==> config.mk <==
export PLATFORM = asap7
export DESIGN_NAME = car_step_controller
export DESIGN_NICKNAME = d
export VERILOG_FILES = /design/src/rtl/car_step_controller.sv
export SDC_FILE = /design/constraint.sdc
export NUM_CORES = 1
export LEC_CHECK = 0
export BUFFER_PORTS_ARGS = -buffer_cell BUFx2_ASAP7_75t_R
export CORE_UTILIZATION = 45
export CORNER = WC
export CTS_CLUSTER_SIZE = 30
export DETAILED_ROUTE_END_ITERATION = 12
export PLACE_DENSITY = 0.7
export SYNTH_ARGS = -nofsm -noshare
export SYNTH_HDL_FRONTEND = slang
export SYNTH_SLANG_ARGS = --single-unit
==> constraint.sdc <==
# times in ps, capacitances in fF
create_clock -name clk_in -period 760 [get_ports clk_in]
set_input_delay 152 -clock clk_in [delete_from_list [all_inputs] [get_ports clk_in]]
set_output_delay 152 -clock clk_in [all_outputs]
set_load 2 [all_outputs]
==> src/rtl/car_step_controller.sv <==
// car_step_controller: per-frame collision handshake initiator owning car position and velocity.
module car_step_controller #(
  parameter int POSITION_SIZE = 8,
  parameter int GRAVITY = 1,
  parameter int MAX_SPEED = 16,
  parameter int TIMEOUT_CYCLES = 1024
) (
  input  logic                     clk_in,
  input  logic                     rst_in,
  input  logic                     frame_in,
  input  logic                     init_valid_in,
  input  logic [POSITION_SIZE-1:0] init_x_in,
  input  logic [POSITION_SIZE-1:0] init_y_in,
  input  logic [POSITION_SIZE-1:0] init_dx_in,
  input  logic [POSITION_SIZE-1:0] init_dy_in,
  output logic                     begin_out,
  output logic [POSITION_SIZE-1:0] pos_x_out,
  output logic [POSITION_SIZE-1:0] pos_y_out,
  output logic [POSITION_SIZE-1:0] dx_out,
  output logic [POSITION_SIZE-1:0] dy_out,
  input  logic                     result_in,
  input  logic [POSITION_SIZE-1:0] x_new_in,
  input  logic [POSITION_SIZE-1:0] y_new_in,
  output logic [POSITION_SIZE-1:0] car_x_out,
  output logic [POSITION_SIZE-1:0] car_y_out,
  output logic [POSITION_SIZE-1:0] car_dx_out,
  output logic [POSITION_SIZE-1:0] car_dy_out,
  output logic                     busy_out,
  output logic                     step_done_out,
  output logic                     timeout_out,
  output logic                     frame_miss_out,
  output logic [15:0]              step_count_out
);
  localparam int P = POSITION_SIZE;
  localparam int CW = TIMEOUT_CYCLES > 1 ? $clog2(TIMEOUT_CYCLES) : 1;
  localparam logic [CW-1:0] LAST = CW'(TIMEOUT_CYCLES - 1);
  localparam logic signed [P:0] SMAX = (P+1)'(MAX_SPEED);
  localparam logic signed [P:0] NMAX = -SMAX;
  localparam logic signed [P:0] GRAV = (P+1)'(GRAVITY);
  typedef enum logic [1:0] {IDLE, LAUNCH, WAIT, UPDATE} state_t;
  state_t r_state;
  logic [P-1:0] r_pos_x, r_pos_y, r_dx, r_dy;
  logic [P-1:0] r_car_x, r_car_y, r_car_dx, r_car_dy;
  logic [CW-1:0] r_cnt;
  logic [15:0] r_count;
  logic r_begin, r_busy, r_done, r_timeout, r_miss, r_res_d;
  logic w_accept;
  logic signed [P:0] w_dy_sum;
  logic [P-1:0] w_dy_next;
  // Gravity is added one bit wider so the clamp sees the true sum before wrap.
  assign w_dy_sum = $signed({r_car_dy[P-1], r_car_dy}) + GRAV;
  assign w_dy_next = w_dy_sum > SMAX ? SMAX[P-1:0] : w_dy_sum < NMAX ? NMAX[P-1:0] : w_dy_sum[P-1:0];
  assign w_accept = (r_state == WAIT) && result_in && !r_res_d;
  always_ff @(posedge clk_in) begin
    if (rst_in) begin
      r_state <= IDLE;
      {r_pos_x, r_pos_y, r_dx, r_dy} <= '0;
      {r_car_x, r_car_y, r_car_dx, r_car_dy} <= '0;
      r_cnt <= '0;
      r_count <= '0;
      {r_begin, r_busy, r_done, r_timeout, r_miss, r_res_d} <= '0;
    end else begin
      r_res_d <= result_in;
      r_done <= 1'b0;
      r_timeout <= 1'b0;
      r_miss <= 1'b0;
      if (init_valid_in) begin
        {r_car_x, r_car_y, r_car_dx, r_car_dy} <= {init_x_in, init_y_in, init_dx_in, init_dy_in};
        r_begin <= 1'b0;
        r_busy <= 1'b0;
        r_state <= IDLE;
      end else begin
        r_miss <= frame_in && r_state != IDLE;
        case (r_state)
          IDLE: if (frame_in) begin
            {r_pos_x, r_pos_y, r_dx, r_dy} <= {r_car_x, r_car_y, r_car_dx, r_car_dy};
            r_begin <= 1'b1;
            r_busy <= 1'b1;
            r_state <= LAUNCH;
          end
          LAUNCH: begin
            r_begin <= 1'b0;
            r_cnt <= '0;
            r_state <= WAIT;
          end
          WAIT: if (w_accept) begin
            r_car_x <= x_new_in;
            r_car_y <= y_new_in;
            r_state <= UPDATE;
          end else if (r_cnt == LAST) begin
            r_timeout <= 1'b1;
            r_busy <= 1'b0;
            r_state <= IDLE;
          end else begin
            r_cnt <= r_cnt + 1'b1;
          end
          UPDATE: begin
            r_car_dy <= w_dy_next;
            r_done <= 1'b1;
            r_count <= r_count + 16'd1;
            r_busy <= 1'b0;
            r_state <= IDLE;
          end
          default: r_state <= IDLE;
        endcase
      end
    end
  end
  assign begin_out = r_begin;
  assign pos_x_out = r_pos_x;
  assign pos_y_out = r_pos_y;
  assign dx_out = r_dx;
  assign dy_out = r_dy;
  assign car_x_out = r_car_x;
  assign car_y_out = r_car_y;
  assign car_dx_out = r_car_dx;
  assign car_dy_out = r_car_dy;
  assign busy_out = r_busy;
  assign step_done_out = r_done;
  assign timeout_out = r_timeout;
  assign frame_miss_out = r_miss;
  assign step_count_out = r_count;
endmodule

==> results_dict.tcl, run 1 <==
set metrics [dict create \
    fp.dieW_um 14.5 \
    setup_violations 0 \
    cts_resized 0 \
    path_cells "INVx1 > AND3x1 > BUFx2 > NAND2x1 > OA211x2 > AOI211x1" \
    worst_hold_path_type "reg2reg" \
    arrival_ps 586 \
    gr-usage-m3_pct 14.9 \
    wl_um 1380 \
    portBuffers 137 \
    first_pass_iters 4 \
    wl_per_cell_um 1.81 \
    grt_pass1_wl_um 2200 \
    die_area_um2 211 \
    vias_per_cell 6.55 \
    grt_usage_pct 8.04 \
    multiInputGateArea_um2 30.9 \
    final_nets 715 \
    numCtsBuffers 9 \
    hold_slack_ps 84.8 \
    slowest_delay_ps 130 \
    irDropWorstVdd_v 0.000971 \
    start_util_pct 45.5 \
    slowest_stage "DFFHQNx1" \
    diodes 0 \
    clock_sinks 98 \
    period_share_pct 68.2 \
    status "finished clean" \
    top_usage_layer "M2" \
    ys_async_sr_fraction_pct 0 \
    grt_max_degree 35 \
    clk_pin_slew_ps 41 \
    htree_levels 3 \
    drive_above_1_share_pct 38.7 \
    nFillCells 822 \
    die_h_um 14.5 \
    yosys.area.top_type_share_pct 40.5 \
    m2_usage_pct 18.4 \
    clock_skew_ps 7.93 \
    area_growth_pct 12.9 \
    slew_headroom_pct 28.2 \
    finalMaxSlewViolations 0 \
    synth_area_leaders "DFFHQNx1 41%, OA211x2 9.6%, NAND2x1 9.1%, BUFx2 7.9%, INVx1 7.2%" \
    clk_latency_ps 97 \
    max_freq_mhz 1930 \
    ios 138 \
    synth_most_common_cell "INVx1" \
    worstPathMaxFanout 34 \
    gp_congestion 0.557 \
    end_kind "flop" \
    power.density_nw_per_um2 2940 \
    vias 4974 \
    num_rows 46 \
    tightest_slew_ps 230 \
    critPathKind "reg2reg" \
    tns_ps 0 \
    utilization_pct 51.4 \
    ys_types 27 \
    synth_area_um2 70.5 \
    max_cap_violations 0 \
    cts_setup_buffers 0 \
    overflow 0 \
    use_m4_pct 3.19 \
    power.total_mw 0.234 \
    ant_nets 0 \
    ys.flop_type "DFFHQNx1" \
    finalHoldViolations 0 \
    synth_cells 586 \
    clk_path_buf_depth 2 \
    grt_pass1_vias 4684 \
    core_um2 155 \
    seq_area_um2 28.6 \
    post-route-min-period_ps 518 \
    hpwl_um 1040 \
    root_buffer "BUFx4" \
    seq_area_frac_synth_pct 40.5 \
    synth_seq_cells 98 \
    yosysWarnings 1 \
    hold_buffers 0 \
    syn_area_per_cell_um2 0.120 \
    synth_area_leader_cell "DFFHQNx1" \
    drt_first_iter_violations 131 \
    crit_required_ps 827 \
    worstSetupStartpointType "flop" \
    cts_tree "done" \
    power.leakage_nw 954 \
    rsz0062_at_grt "false" \
    synth_commonest_cells "116 x INVx1, 98 x DFFHQNx1, 76 x BUFx2, 73 x NAND2x1, 58 x OA211x2" \
    drc 0 \
    synth_fp_nets 639 \
]
-- report_power, final --
group | internal (mW) | total (mW) | switching, mW
registers | 0.126 | 0.130 | 0.00421
clock network | 0.0273 | 0.0666 | 0.0392
logic | 0.0176 | 0.0371 | 0.0189
total | 0.171 | 0.234 | 0.0623
-- critical path: cells and delay by family, from the launching register on --
| kind | cells | cell delay [ps] |
|---|---|---|
| buffers and inverters | 2 | 173 |
| flip-flops | 1 | 130 |
| AO/OA/AOI/OAI | 2 | 90 |
| AND/OR/NAND/NOR | 2 | 79 |
-- flip-flops by register name (all words and copies together), names as in the netlist, 2 cells and up --
signal	cells
car_x_out	8
r_state	2
step_count_out	16
r_cnt	10
car_dx_out	8
dx_out	8
car_y_out	8
pos_x_out	8
dy_out	8
car_dy_out	8
pos_y_out	8
-- per-stage QoR --
step	setup WS (ps)	instance area [um^2]	instances
final	242	79.6	759
after global routing	224	79.6	759
after CTS	247	79.6	759
after detailed placement	209	78.0	743
after global placement	214	78.0	743
after floorplan	273	70.5	586
-- layout by cell type, fill, tap and decap left out, types with 5 or more instances in the layout --
cell type,netlist,layout
AND2x2,12,12
AND3x1,17,17
AO21x1,14,14
AOI211x1,18,18
AOI21x1,13,13
BUFx2,76,145
BUFx4,0,9
DFFHQNx1,98,98
INVx1,116,114
NAND2x1,73,73
NOR2x1,6,6
OA211x2,58,58
OA21x2,11,11
OAI21x1,6,6
OR2x2,7,7
OR3x1,22,22
OR4x1,9,9
OR5x1,5,5
-- layout make-up --
cell class,instances,area share (%)
Multi-Input combinational cell,291,38.8
Sequential cell,98,35.9
Timing Repair Buffer,146,13.4
Inverter,116,6.41
Tap cell,92,3.37
Clock buffer,13,1.79
Clock inverter,3,0.311
-- final timing paths --
kind             endpoint  cells after the start  startpoint  slack (ps)
max          car_x_out[3]                      6  r_state[1]         242
min reg2reg      r_cnt[9]                      1    r_cnt[9]          85
min              r_cnt[9]                      1    r_cnt[9]          85
max reg2reg  car_x_out[3]                      6  r_state[1]         242
-- cells by family (layout without fill, tap and decap cells) --
family | after synthesis | count (layout) | share of synthesized area [%]
AO/OA/AOI/OAI | 127 | 127 | 22.1
XOR/XNOR | 7 | 7 | 1.67
buffers and inverters | 197 | 278 | 15.7
flip-flops | 98 | 98 | 40.5
AND/OR/NAND/NOR | 157 | 157 | 20.1
-- per-layer routing --
metal	vias to the layer above	wire, um
M2	2583	555
M6	0	0
M5	2	67
M3	294	614
M7	-	0
M1	2006	-
M4	89	137
Power figures use the tool's default switching activity.
==> run 2, diff against run 1 <==
PLACE_DENSITY = 0.73   (was 0.7)
clock period = 420 ps   (was 760 ps; I/O delays follow)
==> run 2 against run 1 <==
Worst hold slack worse by 74 ps; sequential power grew 81%; core utilization rose by 1.7 points; via count rose by 3.3%; sequential share of layout area decreased by 1.2 points; non-clock buffer count grew 32; design area up 3.3%; register-to-register slack worse by 240 ps; critical path type unchanged; critical endpoint is now step_count_out[12]; largest cell class unchanged.
==> results_dict.tcl, run 2 (synthesis gave the netlist of run 1 again) <==
set metrics [dict create \
    utilization_pct 53.1 \
    clk_pin_slew_ps 43 \
    setup_violations 0 \
    core_um2 155 \
    tns_ps 0 \
    hold_slack_ps 10.9 \
    postLayoutCellArea_um2 82.3 \
    critPathKind "reg2reg" \
    vias_per_cell 6.50 \
    rrSetupSlack_ps 3 \
    tightest_slew_ps 127 \
    clk_latency_ps 95 \
    finalHoldViolations 0 \
    worst_hold_path_type "in2reg" \
    drc 0 \
    final_cell_mix "169 x BUFx2, 114 x INVx1, 98 x DFFHQNx1, 73 x NAND2x1, 58 x OA211x2" \
    diodes 0 \
    die_h_um 14.5 \
    drt_first_iter_violations 102 \
    largest_register_ffs 16 \
    rsz0062_at_grt "true" \
    max_cap_violations 0 \
    die_area_um2 211 \
    hpwl_um 1110 \
    ios 138 \
    dpl_cell_area_um2 80.4 \
    grt_pass1_vias 4929 \
    first_pass_iters 4 \
    arrival_ps 492 \
    numCtsBuffers 9 \
    hold_buffers 0 \
    status "finished clean" \
    grt_max_degree 46 \
    gp_congestion 0.576 \
    drive_above_1_share_pct 41.6 \
    r2r_cells 5 \
    final_common_cell "BUFx2" \
    ant_nets 0 \
    start_util_pct 45.5 \
    portBuffers 137 \
    finalMaxSlewViolations 0 \
    post-route-min-period_ps 417 \
    irDropWorstVdd_v 0.00157 \
    power.leakage_nw 1020 \
    grt_pass1_wl_um 2270 \
    clk_path_buf_depth 2 \
    overflow 0 \
    crit_required_ps 495 \
    vias 5139 \
    cts_tree "done" \
    area_growth_pct 16.7 \
    worstSetupStartpointType "flop" \
    max_freq_mhz 2400 \
    power.density_nw_per_um2 5150 \
    root_buffer "BUFx4" \
    fp.dieW_um 14.5 \
    clock_skew_ps 6.57 \
    wl_um 1450 \
    worstPathMaxFanout 6 \
    period_share_pct 99.2 \
    num_rows 46 \
    slew_headroom_pct 60.4 \
    final_nets 747 \
    clock_sinks 98 \
    htree_levels 3 \
    holdPathStages 2 \
    end_kind "flop" \
    grt_usage_pct 8.29 \
    wl_per_cell_um 1.84 \
]
==> run 2: metrics by stage <==
step,power (mW),std cells,worst slack [ps]
3_5_place_dp,0.313,773,-27.2
3_3_place_gp,0.312,773,-20.8
6_report,0.424,791,3.36
2_1_floorplan,0.296,586,-2.64
5_1_grt,0.436,791,-8.24
4_1_cts,0.425,789,0.134
==> run 2: area by class of cell <==
type / instances / area, um^2
multi-input cells: 291 / 30.9
fillers: 816 / 72.6
repair buffers: 178 / 13.4
inverters: 116 / 5.10
clock inverters: 3 / 0.262
flip-flops and latches: 98 / 28.6
clock buffers: 13 / 1.39
well taps: 92 / 2.68
==> run 2: path summary, 6_finish.rpt <==
check | start | end
max | r_state[1] | step_count_out[12]
min | rst_in | r_cnt[4]
min reg2reg | r_cnt[9] | r_cnt[9]
max reg2reg | r_state[1] | step_count_out[12]
==> run 2: report_power, final <==
group	leakage, nW	total (mW)	internal, mW	switching [mW]
logic	729	0.0697	0.0330	0.0360
registers	264	0.235	0.228	0.00654
clock network	27.1	0.119	0.0481	0.0711
==> run 2: routing by layer <==
| layer | vias up | routed length, um | GRT usage, % |
|---|---|---|---|
| M7 | - | 0 | 0 |
| M6 | 0 | 0 | 0 |
| M5 | 0 | 87 | 3.70 |
| M4 | 95 | 131 | 2.79 |
| M3 | 301 | 681 | 15.5 |
| M2 | 2673 | 553 | 18.6 |
| M1 | 2070 | - | - |
==> run 2: repair_timing <==
action                     CTS  global route
resized for setup            0             1
setup buffers                0             1
setup endpoints to repair    0            11
==> run 2: critical path, stage by stage, from the launching register on <==
cell and delay [ps]:
DFFHQNx1 86, OR5x1 91, OR4x1 85, OR3x1 68, OAI21x1 23, AND3x2 44
==> run 3, diff against run 2 <==
ABC_AREA = 1   (was not set)
PLACE_DENSITY = 0.72   (was 0.73)
==> run 3 against run 2 <==
Combinational power grew 16%; non-clock buffer count decreased by 9; power is 2.5% higher; maximum frequency increased by 3.4%; sequential power barely moved; critical path type unchanged.
==> results_dict.tcl, run 3 <==
set metrics [dict create \
    multiInputGateArea_um2 37.9 \
    worstSetupStartpointType "flop" \
    seq_area_frac_synth_pct 37.0 \
    slew_headroom_pct 52.6 \
    post-route-min-period_ps 403 \
    die_area_um2 228 \
    final_cell_mix "161 x BUFx2, 108 x INVx1, 98 x DFFHQNx1, 77 x NAND2x1, 51 x OA21x2" \
    setup_slack_ps 16.9 \
    reg2reg_to "r_cnt[1]" \
    drt_first_iter_violations 97 \
    clk_pin_slew_ps 43 \
    irDropWorstVdd_v 0.00170 \
    power.density_nw_per_um2 4890 \
    synth_cells 642 \
    ios 138 \
    worstPathMaxFanout 10 \
    arrival_ps 477 \
    synth_area_leader_cell "DFFHQNx1" \
    nFillCells 882 \
    synth_seq_cells 98 \
    utilization_pct 52.4 \
    status "finished clean" \
    htree_levels 3 \
    critPathKind "reg2reg" \
    grt_max_degree 41 \
    drc 0 \
    yosys.area.top_type_share_pct 37.0 \
    rrSetupSlack_ps 17 \
    syn_area_per_cell_um2 0.120 \
    start_util_pct 45.6 \
    die_h_um 15.1 \
    period_share_pct 96.0 \
    finalHoldViolations 0 \
    synth_fp_nets 695 \
    cts_setup_buffers 0 \
    grt_usage_pct 8.27 \
    numCtsBuffers 9 \
    clock_sinks 98 \
    min_from "init_dy_in[5]" \
    final_nets 808 \
    cts_tree "done" \
    vias 5489 \
    max_cap_violations 0 \
    stdcell_count 855 \
    synth_area_leaders "DFFHQNx1 37%, NAND2x1 8.7%, OA21x2 6.7%, INVx1 6.2%, BUFx2 5.6%" \
    seq_area_um2 28.6 \
    crit_required_ps 493 \
    r2r_cells 9 \
    fp.dieW_um 15.1 \
    clk_path_buf_depth 2 \
    hold_slack_ps 15.3 \
    wl_per_cell_um 1.79 \
    rsz0062_at_grt "true" \
    num_rows 48 \
    diodes 0 \
    wl_um 1530 \
    setup_violations 0 \
    ys_async_sr_fraction_pct 0 \
    overflow 0 \
    max_freq_mhz 2480 \
    largest_register_ffs 16 \
    grt_pass1_vias 5279 \
    tns_ps 0 \
    hpwl_um 1170 \
    gp_congestion 0.561 \
    synth_most_common_cell "INVx1" \
    drive_above_1_share_pct 42.3 \
    postLayoutCellArea_um2 88.8 \
    first_pass_iters 4 \
    vias_per_cell 6.42 \
    worst_hold_path_type "in2reg" \
    placed_cells 835 \
    hold_buffers 0 \
    synth_commonest_cells "109 x INVx1, 98 x DFFHQNx1, 77 x NAND2x1, 59 x BUFx2, 51 x OA21x2" \
    power.leakage_nw 1110 \
    area_growth_pct 15.0 \
    clk_latency_ps 96 \
    grt_pass1_wl_um 2450 \
    root_buffer "BUFx4" \
    r2r-start "r_cnt[4]" \
    place_ws_ps -17.4 \
    portBuffers 137 \
    tightest_slew_ps 152 \
    core_um2 169 \
    power.total_mw 0.434 \
    clock_skew_ps 6.47 \
    ys.flop_type "DFFHQNx1" \
    holdPathStages 3 \
    end_kind "flop" \
    hold_end "car_dy_out[5]" \
    finalMaxSlewViolations 0 \
    ant_nets 0 \
    synth_area_um2 77.2 \
    dpl_cell_area_um2 86.8 \
    cts_resized 0 \
    final_common_cell "BUFx2" \
    yosysWarnings 1 \
    ys_types 34 \
]
## run 3: cell count changes after synthesis, sizes merged, moves of 10 or more
| cell | change |
|---|---|
| AOI211 | -16 |
| OA211 | -24 |
| AOI21 | +22 |
| OR3 | -20 |
| AND2 | +13 |
| BUF | -14 |
| AO21 | +11 |
| OA21 | +40 |
| XOR2 | +10 |
| OAI21 | +10 |
| NOR2 | +30 |
## run 3: power by group
group | switching, mW | internal, mW | leakage, nW
registers | 0.00554 | 0.229 | 263
clock network | 0.0712 | 0.0479 | 27.1
logic | 0.0409 | 0.0391 | 815
total | 0.118 | 0.316 | 1110
## run 3: worst max path at each step
stage               slack, ps              start  cells after the start            endpoint
floorplan                  14         r_state[0]                      9            r_cnt[9]
global placement           -9      init_valid_in                      7        car_y_out[6]
finish                     17           r_cnt[4]                      9            r_cnt[1]
global route               -2  step_count_out[2]                      8  step_count_out[11]
CTS                        10           r_cnt[0]                      9            r_cnt[5]
detailed placement        -17      init_valid_in                      7        car_y_out[0]
## run 3: layout make-up
class / instances / share of cell area, %
Multi-Input combinational cell: 361 / 42.7
Sequential cell: 98 / 32.2
Timing Repair Buffer: 169 / 14.2
Inverter: 116 / 5.93
Tap cell: 96 / 3.15
Clock buffer: 12 / 1.53
Clock inverter: 3 / 0.295
## run 3: cell families (layout without fill, tap and decap cells)
logic type | count (synthesis) | count (layout) | share of synthesized area, %
flip-flops | 98 | 98 | 37.0
XOR/XNOR | 11 | 11 | 2.28
AO/OA/AOI/OAI | 172 | 172 | 24.7
AND/OR/NAND/NOR | 178 | 178 | 22.1
buffers and inverters | 183 | 300 | 13.9
## run 3: routing by layer
metal | part of all wire [%] | vias up | wire length (um) | track usage (%)
M5 | 4.1 | 0 | 63 | 2.98
M1 | - | 2230 | - | -
M2 | 39 | 2866 | 595 | 19.0
M3 | 47 | 316 | 714 | 16.0
M6 | 0 | 0 | 0 | 0
M4 | 10 | 77 | 156 | 2.48
M7 | 0 | - | 0 | 0
## run 3: worst max-delay path, stage by stage (launching register included)
cell	delay, ps
DFFHQNx1	100
NOR2x1	33
NAND2x1	37
NOR2x1	35
NAND3x1	32
OAI21x1	31
AOI21x1	23
BUFx5	48
NAND2x1	20
AOI21x1	19
